### src/rtl/mips_pkg.sv
// mips_pkg
// Shared types and widths for the MIPS register-file writeback path.
//   REG_ADDR_W : register address width (32 registers)
//   DATA_W     : register data width
//   wb_entry_t : one pending register write {wr_reg, data}
//   entry_hits : true when a valid entry targets the probed register
package mips_pkg;

  localparam int REG_ADDR_W = 5;
  localparam int DATA_W     = 32;

  typedef struct packed {
    logic [REG_ADDR_W-1:0] wr_reg;
    logic [DATA_W-1:0]     data;
  } wb_entry_t;

  function automatic logic entry_hits(wb_entry_t e, logic v, logic [REG_ADDR_W-1:0] q);
    return v && (e.wr_reg == q);
  endfunction

endpackage

### src/rtl/regfile_write_arbiter_if.sv
// regfile_write_arbiter_if
// Bundles every non-clock signal of the register-file write arbiter.
//   pipeline side   : pipe_wr_en/pipe_wr_reg/pipe_wr_data in, pipe_stall out
//   multi-cycle side: mc_valid/mc_wr_reg/mc_wr_data in, mc_ready out
//   hazard side     : query_reg_1/query_reg_2 in, pending_1/pending_2 out
//   register file   : regWrite/write_reg/write_data out, fifo_count out
// The slave modport is the arbiter's view, the master modport is the
// view of whatever drives requests and consumes the results.
interface regfile_write_arbiter_if #(
  parameter int DEPTH = 4
);
  import mips_pkg::*;

  localparam int CNT_W = $clog2(DEPTH) + 1;

  logic                  pipe_wr_en;
  logic [REG_ADDR_W-1:0] pipe_wr_reg;
  logic [DATA_W-1:0]     pipe_wr_data;
  logic                  pipe_stall;

  logic                  mc_valid;
  logic                  mc_ready;
  logic [REG_ADDR_W-1:0] mc_wr_reg;
  logic [DATA_W-1:0]     mc_wr_data;

  logic [REG_ADDR_W-1:0] query_reg_1;
  logic [REG_ADDR_W-1:0] query_reg_2;
  logic                  pending_1;
  logic                  pending_2;

  logic                  regWrite;
  logic [REG_ADDR_W-1:0] write_reg;
  logic [DATA_W-1:0]     write_data;
  logic [CNT_W-1:0]      fifo_count;

  modport slave (
    input  pipe_wr_en, pipe_wr_reg, pipe_wr_data,
    input  mc_valid, mc_wr_reg, mc_wr_data,
    input  query_reg_1, query_reg_2,
    output pipe_stall, mc_ready, pending_1, pending_2,
    output regWrite, write_reg, write_data, fifo_count
  );

  modport master (
    output pipe_wr_en, pipe_wr_reg, pipe_wr_data,
    output mc_valid, mc_wr_reg, mc_wr_data,
    output query_reg_1, query_reg_2,
    input  pipe_stall, mc_ready, pending_1, pending_2,
    input  regWrite, write_reg, write_data, fifo_count
  );

endinterface

### src/rtl/wb_fifo.sv
// wb_fifo
// Synchronous FIFO of pending register writes.
//   clk, rst   : clock, synchronous active-high reset
//   push       : store push_entry at the tail (caller never pushes when full)
//   pop        : drop the head (caller never pops when empty)
//   head       : entry at the read pointer
//   count      : number of queued entries
//   empty      : count == 0
//   entries    : raw storage, indexed by slot
//   valid      : per-slot flag, set when the slot currently holds a queued entry
module wb_fifo
  import mips_pkg::*;
#(
  parameter int DEPTH = 4
) (
  input  logic                   clk,
  input  logic                   rst,
  input  logic                   push,
  input  wb_entry_t              push_entry,
  input  logic                   pop,
  output wb_entry_t              head,
  output logic [$clog2(DEPTH):0] count,
  output logic                   empty,
  output wb_entry_t              entries [DEPTH],
  output logic [DEPTH-1:0]       valid
);

  localparam int PTR_W = $clog2(DEPTH);
  localparam int CNT_W = PTR_W + 1;

  wb_entry_t        mem_q [DEPTH];
  wb_entry_t        mem_d [DEPTH];
  logic [PTR_W-1:0] wr_ptr_q, wr_ptr_d;
  logic [PTR_W-1:0] rd_ptr_q, rd_ptr_d;
  logic [CNT_W-1:0] count_q, count_d;

  // Pointers wrap for free because DEPTH is a power of two.
  always_comb begin
    mem_d    = mem_q;
    wr_ptr_d = wr_ptr_q;
    rd_ptr_d = rd_ptr_q;
    count_d  = count_q;
    if (push) begin
      mem_d[wr_ptr_q] = push_entry;
      wr_ptr_d        = wr_ptr_q + 1'b1;
    end
    if (pop) begin
      rd_ptr_d = rd_ptr_q + 1'b1;
    end
    case ({push, pop})
      2'b10:   count_d = count_q + 1'b1;
      2'b01:   count_d = count_q - 1'b1;
      default: count_d = count_q;
    endcase
  end

  // Storage is not reset; only the valid window defined by the pointers matters.
  always_ff @(posedge clk) begin
    if (rst) begin
      wr_ptr_q <= '0;
      rd_ptr_q <= '0;
      count_q  <= '0;
    end else begin
      wr_ptr_q <= wr_ptr_d;
      rd_ptr_q <= rd_ptr_d;
      count_q  <= count_d;
    end
    mem_q <= mem_d;
  end

  // A slot is live when its distance from the read pointer is below the count.
  always_comb begin
    valid = '0;
    for (int i = 0; i < DEPTH; i++) begin
      valid[i] = ({1'b0, PTR_W'(i) - rd_ptr_q} < count_q);
    end
  end

  assign entries = mem_q;
  assign head    = mem_q[rd_ptr_q];
  assign count   = count_q;
  assign empty   = (count_q == '0);

endmodule

### src/rtl/regfile_write_arbiter.sv
// regfile_write_arbiter
// Single write port of the register file, shared by the pipeline writeback
// (priority, no backpressure) and a multi-cycle unit whose results wait in
// a small FIFO. A starvation counter eventually stalls the pipeline so the
// FIFO head gets through.
//   clk, rst : clock, synchronous active-high reset
//   bus      : slave modport of regfile_write_arbiter_if (requests in,
//              registered register-file write port and status out)
module regfile_write_arbiter
  import mips_pkg::*;
#(
  parameter int DEPTH        = 4,
  parameter int STARVE_LIMIT = 8
) (
  input logic                    clk,
  input logic                    rst,
  regfile_write_arbiter_if.slave bus
);

  localparam int CNT_W = $clog2(DEPTH) + 1;
  localparam int SC_W  = $clog2(STARVE_LIMIT + 1);

  logic                  reg_write_q, reg_write_d;
  logic [REG_ADDR_W-1:0] write_reg_q, write_reg_d;
  logic [DATA_W-1:0]     write_data_q, write_data_d;
  logic [SC_W-1:0]       starve_cnt_q, starve_cnt_d;

  logic                  fifo_push;
  logic                  fifo_pop;
  logic                  fifo_empty;
  logic [CNT_W-1:0]      fifo_count;
  wb_entry_t             push_entry;
  wb_entry_t             head_entry;
  wb_entry_t             entries [DEPTH];
  logic [DEPTH-1:0]      entry_valid;

  logic                  pipe_stall;
  logic                  mc_ready;
  logic                  pipe_eff;
  logic                  pend_1;
  logic                  pend_2;

  wb_fifo #(
    .DEPTH(DEPTH)
  ) u_fifo (
    .clk       (clk),
    .rst       (rst),
    .push      (fifo_push),
    .push_entry(push_entry),
    .pop       (fifo_pop),
    .head      (head_entry),
    .count     (fifo_count),
    .empty     (fifo_empty),
    .entries   (entries),
    .valid     (entry_valid)
  );

  // Both handshake outputs come from registered state only, so neither
  // creates a combinational path back into the requesters.
  assign pipe_stall = (starve_cnt_q == SC_W'(STARVE_LIMIT));
  assign mc_ready   = !rst && (fifo_count < CNT_W'(DEPTH));

  // Register 0 is hardwired, so writes to it are accepted and dropped.
  always_comb begin
    pipe_eff   = bus.pipe_wr_en && (bus.pipe_wr_reg != '0) && !pipe_stall;
    fifo_push  = bus.mc_valid && mc_ready && (bus.mc_wr_reg != '0);
    fifo_pop   = !pipe_eff && !fifo_empty;
    push_entry = '{wr_reg: bus.mc_wr_reg, data: bus.mc_wr_data};
  end

  // Output register: pipeline first, then FIFO head; address/data hold when idle.
  always_comb begin
    reg_write_d  = 1'b0;
    write_reg_d  = write_reg_q;
    write_data_d = write_data_q;
    if (pipe_eff) begin
      reg_write_d  = 1'b1;
      write_reg_d  = bus.pipe_wr_reg;
      write_data_d = bus.pipe_wr_data;
    end else if (fifo_pop) begin
      reg_write_d  = 1'b1;
      write_reg_d  = head_entry.wr_reg;
      write_data_d = head_entry.data;
    end
  end

  // Counts cycles the head sat waiting; saturates at the limit, which raises the stall.
  always_comb begin
    starve_cnt_d = starve_cnt_q;
    if (fifo_empty || fifo_pop) begin
      starve_cnt_d = '0;
    end else if (starve_cnt_q != SC_W'(STARVE_LIMIT)) begin
      starve_cnt_d = starve_cnt_q + 1'b1;
    end
  end

  always_ff @(posedge clk) begin
    if (rst) begin
      reg_write_q  <= 1'b0;
      write_reg_q  <= '0;
      write_data_q <= '0;
      starve_cnt_q <= '0;
    end else begin
      reg_write_q  <= reg_write_d;
      write_reg_q  <= write_reg_d;
      write_data_q <= write_data_d;
      starve_cnt_q <= starve_cnt_d;
    end
  end

  // A register is pending while queued or while its write is on the port.
  always_comb begin
    pend_1 = 1'b0;
    pend_2 = 1'b0;
    for (int i = 0; i < DEPTH; i++) begin
      if (entry_hits(entries[i], entry_valid[i], bus.query_reg_1)) pend_1 = 1'b1;
      if (entry_hits(entries[i], entry_valid[i], bus.query_reg_2)) pend_2 = 1'b1;
    end
    if (reg_write_q && (write_reg_q == bus.query_reg_1)) pend_1 = 1'b1;
    if (reg_write_q && (write_reg_q == bus.query_reg_2)) pend_2 = 1'b1;
    if (bus.query_reg_1 == '0) pend_1 = 1'b0;
    if (bus.query_reg_2 == '0) pend_2 = 1'b0;
  end

  assign bus.pipe_stall = pipe_stall;
  assign bus.mc_ready   = mc_ready;
  assign bus.pending_1  = pend_1;
  assign bus.pending_2  = pend_2;
  assign bus.regWrite   = reg_write_q;
  assign bus.write_reg  = write_reg_q;
  assign bus.write_data = write_data_q;
  assign bus.fifo_count = fifo_count;

endmodule

### src/flat_wrapper.sv
// flat-port wrapper written by rule: the top's interface ports become plain ports
module regfile_write_arbiter_flat import mips_pkg::*;
#(
  parameter int DEPTH        = 4,
  parameter int STARVE_LIMIT = 8
)
  (clk, rst, bus_pipe_wr_en, bus_pipe_wr_reg, bus_pipe_wr_data, bus_mc_valid, bus_mc_wr_reg, bus_mc_wr_data, bus_query_reg_1, bus_query_reg_2, bus_pipe_stall, bus_mc_ready, bus_pending_1, bus_pending_2, bus_regWrite, bus_write_reg, bus_write_data, bus_fifo_count);
  regfile_write_arbiter_if #(.DEPTH(DEPTH)) bus_i ();
  input logic clk;
  input logic rst;
  input wire logic [$bits(bus_i.pipe_wr_en)-1:0] bus_pipe_wr_en;
  input wire logic [$bits(bus_i.pipe_wr_reg)-1:0] bus_pipe_wr_reg;
  input wire logic [$bits(bus_i.pipe_wr_data)-1:0] bus_pipe_wr_data;
  input wire logic [$bits(bus_i.mc_valid)-1:0] bus_mc_valid;
  input wire logic [$bits(bus_i.mc_wr_reg)-1:0] bus_mc_wr_reg;
  input wire logic [$bits(bus_i.mc_wr_data)-1:0] bus_mc_wr_data;
  input wire logic [$bits(bus_i.query_reg_1)-1:0] bus_query_reg_1;
  input wire logic [$bits(bus_i.query_reg_2)-1:0] bus_query_reg_2;
  output wire logic [$bits(bus_i.pipe_stall)-1:0] bus_pipe_stall;
  output wire logic [$bits(bus_i.mc_ready)-1:0] bus_mc_ready;
  output wire logic [$bits(bus_i.pending_1)-1:0] bus_pending_1;
  output wire logic [$bits(bus_i.pending_2)-1:0] bus_pending_2;
  output wire logic [$bits(bus_i.regWrite)-1:0] bus_regWrite;
  output wire logic [$bits(bus_i.write_reg)-1:0] bus_write_reg;
  output wire logic [$bits(bus_i.write_data)-1:0] bus_write_data;
  output wire logic [$bits(bus_i.fifo_count)-1:0] bus_fifo_count;
  assign bus_i.pipe_wr_en = bus_pipe_wr_en;
  assign bus_i.pipe_wr_reg = bus_pipe_wr_reg;
  assign bus_i.pipe_wr_data = bus_pipe_wr_data;
  assign bus_i.mc_valid = bus_mc_valid;
  assign bus_i.mc_wr_reg = bus_mc_wr_reg;
  assign bus_i.mc_wr_data = bus_mc_wr_data;
  assign bus_i.query_reg_1 = bus_query_reg_1;
  assign bus_i.query_reg_2 = bus_query_reg_2;
  assign bus_pipe_stall = bus_i.pipe_stall;
  assign bus_mc_ready = bus_i.mc_ready;
  assign bus_pending_1 = bus_i.pending_1;
  assign bus_pending_2 = bus_i.pending_2;
  assign bus_regWrite = bus_i.regWrite;
  assign bus_write_reg = bus_i.write_reg;
  assign bus_write_data = bus_i.write_data;
  assign bus_fifo_count = bus_i.fifo_count;
  regfile_write_arbiter #(.DEPTH(DEPTH), .STARVE_LIMIT(STARVE_LIMIT)) u_core (.clk(clk), .rst(rst), .bus(bus_i));
endmodule
### config.mk
export PLATFORM = ihp-sg13g2
export DESIGN_NAME = regfile_write_arbiter_flat
export DESIGN_NICKNAME = d
export VERILOG_FILES = /design/src/rtl/mips_pkg.sv /design/src/rtl/regfile_write_arbiter_if.sv /design/src/rtl/wb_fifo.sv /design/src/rtl/regfile_write_arbiter.sv /design/src/flat_wrapper.sv
export SDC_FILE = /design/constraint.sdc
export NUM_CORES = 1
export LEC_CHECK = 0
export BUFFER_PORTS_ARGS = -buffer_cell sg13g2_buf_1
export CELL_PAD_IN_SITES_DETAIL_PLACEMENT = 0
export CELL_PAD_IN_SITES_GLOBAL_PLACEMENT = 2
export CORE_UTILIZATION = 47
export CTS_BUF_LIST = sg13g2_buf_8
export DETAILED_ROUTE_END_ITERATION = 7
export GPL_ROUTABILITY_DRIVEN = 0
export GPL_TIMING_DRIVEN = 1
export PLACE_DENSITY = 0.86
export SETUP_SLACK_MARGIN = 0.05
export SYNTH_ARGS = -nofsm -noshare
export SYNTH_HDL_FRONTEND = slang
export SYNTH_SLANG_ARGS = --single-unit
export TNS_END_PERCENT = 10
### constraint.sdc
create_clock -name clk -period 2.64 [get_ports clk]
set_clock_uncertainty 0.2 [all_clocks]
set_input_delay 0.396 -clock clk [delete_from_list [all_inputs] [get_ports clk]]
set_output_delay 0.396 -clock clk [all_outputs]
set_load 0.1 [all_outputs]
# Word level (Yosys, flattened, before mapping)
# Cells that the tools add are included.
[word_totals]
regBits = 197
inputBits = 88
[op_classes]
eq_ne = 14
reduce_logical = 30
bitwise_logic = 2
n_mux = 25
magnitude_cmp = 8
add_sub_neg = 9
[ops]
columns = ["op", "n"]
rows = [
  ["$bwmux 148", 1],
  ["$mux 37", 3],
  ["$bmux 37 s2", 1],
  ["$demux 37 s2", 1],
  ["$mux 32", 2],
  ["$eq 5x5->1", 10],
  ["$logic_and 1x1->1", 17],
  ["$mux 1", 14],
  ["$lt 2x3->1", 4],
  ["$logic_not 5->1", 2],
  ["$mux 5", 2],
  ["$reduce_bool 5->1", 2],
  ["$ge 3x3->1 const B", 2],
  ["$not 2->3", 2],
  ["$pmux 3 s2", 1],
  ["$add 2x1->2 const B", 2],
  ["$add 4x1->4 const B", 1],
  ["$eq 4x4->1 const B", 1],
  ["$logic_not 1->1", 4],
  ["$ne 4x4->1 const B", 1],
  ["$reduce_bool 2->1", 2],
  ["$sub 1x2->2 const A", 2],
  ["$sub 2x2->2 const A", 2],
  ["$add 3x1->3 const B", 1],
  ["8 further kinds", 8],
]

# Depth between registers and ports, before layout
[logic_depth]
ltp_word = 9
depth_mapped = 9

# Cells and area by module
# Synthesis repeated with hierarchy kept, for this count alone.
[hier_totals]
cells_unflattened = 741
hier_area_um2 = 18628.2
[modules_own_cells]
columns = ["module", "n_inst", "area_each_um2", "cells_per_inst", "seq_area_each_um2"]
rows = [
  ["wb_fifo", 1, 13016.4, 419, 7593.3],
  ["regfile_write_arbiter", 1, 5611.8, 322, 2057.5],
]

# Worst setup path after synthesis
# Ideal clock, no wire load.
[synth_path]
path_kind = "flip-flop to output port"
start = "register u_core.u_fifo.count_q[1], in the netlist u_core.u_fifo.count[1]"
end = "output bus_pending_1"
path_slack_ps = 352
arrival_ps = 1692
n_path_buf = 1
path_stages_with_launch = 7
required_ps = 2044
path_cell_list = "dfrbpq_1 > buf_1 > o21ai_1 > a221oi_1 > or2_1 > a22oi_1 > a22oi_1"
[synth_between]
elab_chain_cells = 8
[synth_rtl]
columns = ["item", "line", "rtl"]
rows = [
  ["from (decl)", "wb_fifo.sv:35", "logic [CNT_W-1:0] count_q, count_d;"],
  ["from (signal assigned)", "wb_fifo.sv:66", "count_q <= count_d;"],
  ["$lt 2x3->1", "wb_fifo.sv:75", "valid[i] = ({1'b0, PTR_W'(i) - rd_ptr_q} < count_q);"],
  ["$logic_and 1x1->1", "mips_pkg.sv:18", "return v && (e.wr_reg == q);"],
  ["$mux 1 (3 in a row)", "regfile_write_arbiter.sv:116", "if (entry_hits(entries[i], entry_valid[i], bus.query_reg_1)) pend_1 = 1'b1;"],
  ["$mux 1 *", "regfile_write_arbiter.sv:116", ""],
  ["$mux 1 *", "regfile_write_arbiter.sv:119", "if (reg_write_q && (write_reg_q == bus.query_reg_1)) pend_1 = 1'b1;"],
  ["$mux 1 *", "regfile_write_arbiter.sv:121", "if (bus.query_reg_1 == '0) pend_1 = 1'b0;"],
  ["to (decl)", "flat_wrapper.sv:21", "output wire logic [$bits(bus_i.pending_1)-1:0] bus_pending_1;"],
]
# Every way passes the cells marked *; elsewhere a longest branch is shown, timed or not.

# Final worst setup path
[layout_path]
start = "register u_core.u_fifo.rd_ptr_q[1]"
end = "output bus_pending_2"
[layout_between]
elab_chain_cells = 9
[layout_rtl]
columns = ["item", "line", "rtl"]
rows = [
  ["from (decl)", "wb_fifo.sv:34", "logic [PTR_W-1:0] rd_ptr_q, rd_ptr_d;"],
  ["from (signal assigned)", "wb_fifo.sv:65", "rd_ptr_q <= rd_ptr_d;"],
  ["$sub 1x2->2", "wb_fifo.sv:75", ""],
  ["$lt 2x3->1", "wb_fifo.sv:75", ""],
  ["$logic_and 1x1->1", "mips_pkg.sv:18", ""],
  ["$mux 1 (3 in a row)", "regfile_write_arbiter.sv:117", "if (entry_hits(entries[i], entry_valid[i], bus.query_reg_2)) pend_2 = 1'b1;"],
  ["$mux 1 *", "regfile_write_arbiter.sv:117", ""],
  ["$mux 1 *", "regfile_write_arbiter.sv:120", "if (reg_write_q && (write_reg_q == bus.query_reg_2)) pend_2 = 1'b1;"],
  ["$mux 1 *", "regfile_write_arbiter.sv:122", "if (bus.query_reg_2 == '0) pend_2 = 1'b0;"],
  ["to (decl)", "flat_wrapper.sv:22", "output wire logic [$bits(bus_i.pending_2)-1:0] bus_pending_2;"],
]
# Marks and branches as above.

==> results.md <==
* Status: finished, violations left
* Violated checks: max-fanout violations
* Worst IR Drop VDD at slightly above 0.005 V
* Initial core utilization at 0.4763
* Post-DP HPWL at approximately 26000 um
* TritonRoute pass-1 iters at 4
* Netlist cell types at 31
* FILL cells at 1955
* Max-slew headroom at 0.6807
* Clock root buffer: buf_8
* Reg-to-reg slack, setup at between 0.5 and 0.6 ns
* Gate power share at 0.141
* GR Layer Usage Metal4 at 0.0004139
* Vias per std cell at ~5.7
* DR DRC count at 0
* Crit path to: bus_pending_2
* Total global routing track utilization at 0.08420
* Worst slew pin tran at around 0.8 ns
* Most frequent CP cell: a22oi_1
* CP max stage delay at ~0.31 ns
* Std-Cell Rows at 51
* RSZ-0062 raised after global routing: no
* Largest family of logic cells by synthesized area: multiplexers
* Global route hottest layer: Metal2
* Core Area at between 30000 and 40000 um^2
* CP required at 2.04 ns
* Switching share of power at 0.1948
* Leakage Power at ~1100 nW
* Crit path kind: reg -> out
* Register area share after synthesis at 0.5407
* Initial DRC Count at about 220
* # setup viols final at 0
* Post-route cell area at around 21000 um^2
* CP endpoint kind: output pin
* Worst-path clk slew at 0.03 ns
* First-pass GRT wire length at slightly above 50000 um
* Area contributors post-synth: dfrbpq_1 54%, mux2_1 15%, mux4_1 7.9%, a221oi_1 3.2%, xnor2_1 2.6%
* Xor and xnor area share after synthesis at 0.04635
* Initial antenna violation count at 0
* Final ANT Viol Nets at 0
* Final max-slew violation count at 0
* Most used DFF post-synth: dfrbpq_1
* Synthesis-to-finish area growth at 18.68%
* Power per Cell Area at approximately 400 nW/um^2
* CP max-delay cell: dfrbpq_1
* Die X at 229.9 um
* Vias at roughly 6500
* Leading cell types in the layout, fill and taps excluded: 197 x buf_1, 197 x dfrbpq_1, 197 x tiehi
* Die H at 229.9 um
* Syn Inst Count at about 760
* Startpoint types: flip-flop
* Mux cell area share after synthesis at 0.2315
* Worst hold path class: in -> reg
* Seq pwr share at 0.598
* Ports at between 100 and 150
* Mapped Avg Cell Area at 23.58 um^2
* DR WL/cell at about 30 um
* Worst R2R Path Depth at 7
* Hold buffer count at CTS at 0
* # nets final at around 1200
* Vias in the first global route at around 7300
* Max reg flops at 148
* P_int at a little under 7 mW
* Yosys top cell area share at 0.5407
* Skew-Pair Late Insertion Delay at between 0.3 and 0.4 ns
* CP max FO at 8
* Post-Syn Area at approximately 18000 um^2
* Worst r2r src: u_core.u_fifo.count[2]
* Max-cap viol count at 0
* Setup tns final at 0 ns
* Pwr Total at approximately 8.4 mW
* Final wirelength at 33450 um
* Num CTS Buffers at 49
* Max-fanout violation count at 1
* Post-route setup slack at approximately 0.44 ns
* Setup Buffers After CTS at 0
* Sequence of cells on the critical path: buf_1, nand2b_1, a21oi_1, o21ai_1, a22oi_1, a22oi_1, buf_8
* CTS tree: built
* Post-synthesis simple-gate area fraction at 0.08620
* GR Util Metal2 at 0.1954
* Reported net switching power at roughly 1.6 mW
* Flops & latches, synth at ~200
* Synth warnings at 1
* Final Cycle Share at 0.8343
* F_max at 454.0 MHz
* Largest net degree at the start of global routing at 17
* Compound-gate portion of the synthesized area at 0.04542
* PostCTS Resize Cnt at 0
* RR Endpoint: u_core.u_fifo.entries[113]
* Tmin final at 2.203 ns
* Share of cells above drive strength 1 at 0.05401
* Fin. Hold Viols at 0
* Clock Tree Buf Depth at 3
* Setup crit start: u_core.u_fifo.rd_ptr_q[1]
* GRT overflow at 0
* Clk sink count at ~200
* Yosys top cell by area: dfrbpq_1
* Placed Instance Area at approximately 20000 um^2
* Metal3 Usage GRT at 0.1454
* Antenna Diode Count at 0
* Arrival time worst endpoint at roughly 1.6 ns
* Pre-CTS setup slack at around 0.23 ns
* CTS HTree Levels at 5
* Clock Power Share at 0.261
* Number of well taps at 0
* Die area at roughly 53000 um^2
* Port buffer count at around 130
==> critical path: cells and delay by family (launching register included) <==
family / cells / cell delay (ns)
buffers and inverters: 2 / 0.44
AO/OA/AOI/OAI: 4 / 0.45
AND/OR/NAND/NOR: 1 / 0.11
flip-flops: 1 / 0.31
==> how the worst min path moves through the flow <==
stage | from | endpoint | cells past startpoint
after global routing | bus_pipe_wr_data[23] | u_core.bus.write_data[23] | 3
after global placement | u_core.u_fifo.entries[57] | u_core.u_fifo.entries[57] | 1
after detailed placement | u_core.u_fifo.entries[127] | u_core.u_fifo.entries[127] | 1
final | bus_pipe_wr_data[5] | u_core.bus.write_data[5] | 3
after floorplan | u_core.starve_cnt_q[0] | u_core.starve_cnt_q[0] | 1
after CTS | bus_pipe_wr_data[5] | u_core.bus.write_data[5] | 3
==> logic make-up after synthesis <==
logic type,after synthesis
xor+xnor,57
flops,197
simple gates,176
compound gates,63
buf+inv,76
mux,187
other cells,1
==> power groups by stage <==
stage | Clock [mW] | Sequential [mW] | Combinational (mW)
3_3_place_gp | 0 | 5.07 | 1.18
5_1_grt | 2.36 | 5.09 | 1.28
2_1_floorplan | 0 | 5.16 | 0.813
4_1_cts | 2.23 | 5.05 | 1.20
6_report | 2.20 | 5.04 | 1.19
3_5_place_dp | 0 | 5.08 | 1.19
==> synth_stat cells, types with 2 or more instances <==
cell / n
a21o_1: 3
a21oi_1: 6
a221oi_1: 39
a22oi_1: 9
and2_1: 2
and3_1: 3
buf_1: 37
buf_16: 2
buf_2: 9
buf_4: 6
buf_8: 13
dfrbpq_1: 197
inv_1: 9
mux2_1: 150
mux4_1: 37
nand2_1: 5
nand2b_1: 4
nand3_1: 12
nor2_1: 46
nor2b_1: 40
nor3_1: 51
nor4_1: 6
o21ai_1: 6
or2_1: 3
xnor2_1: 32
xor2_1: 25
==> metrics by stage <==
| step | util | hold WS, ns | cells |
|---|---|---|---|
| after detailed placement | 0.5337 | 0.1097 | 1094 |
| after CTS | 0.5653 | 0.04530 | 1148 |
| after floorplan | - | 0.08873 | 953 |
| after global routing | 0.5653 | 0.05081 | 1148 |
| final | 0.5653 | 0.06981 | 1148 |
| after global placement | 0.5337 | 0.1079 | 1094 |
==> cell type report <==
| class | count | area, um^2 | area share |
|---|---|---|---|
| inverter | 9 | 48.99 | 0.002312 |
| timing repair buffer | 208 | 1564 | 0.07383 |
| clock inverter | 5 | 27.22 | 0.001285 |
| clock buffer | 49 | 1156 | 0.05456 |
| multi-input combinational | 483 | 7308 | 0.3450 |
| tie | 197 | 1430 | 0.06749 |
| sequential | 197 | 9651 | 0.4556 |
==> routing by layer <==
layer | vias up | wire length, um | share of wire
Metal1 | 3537 | - | -
Metal2 | 2912 | 17360 | 0.52
Metal3 | 56 | 15810 | 0.47
Metal4 | 2 | 275 | 0.0082
Metal5 | - | 3 | 0.000090
Note: power is estimated with default switching activity, not from simulation.
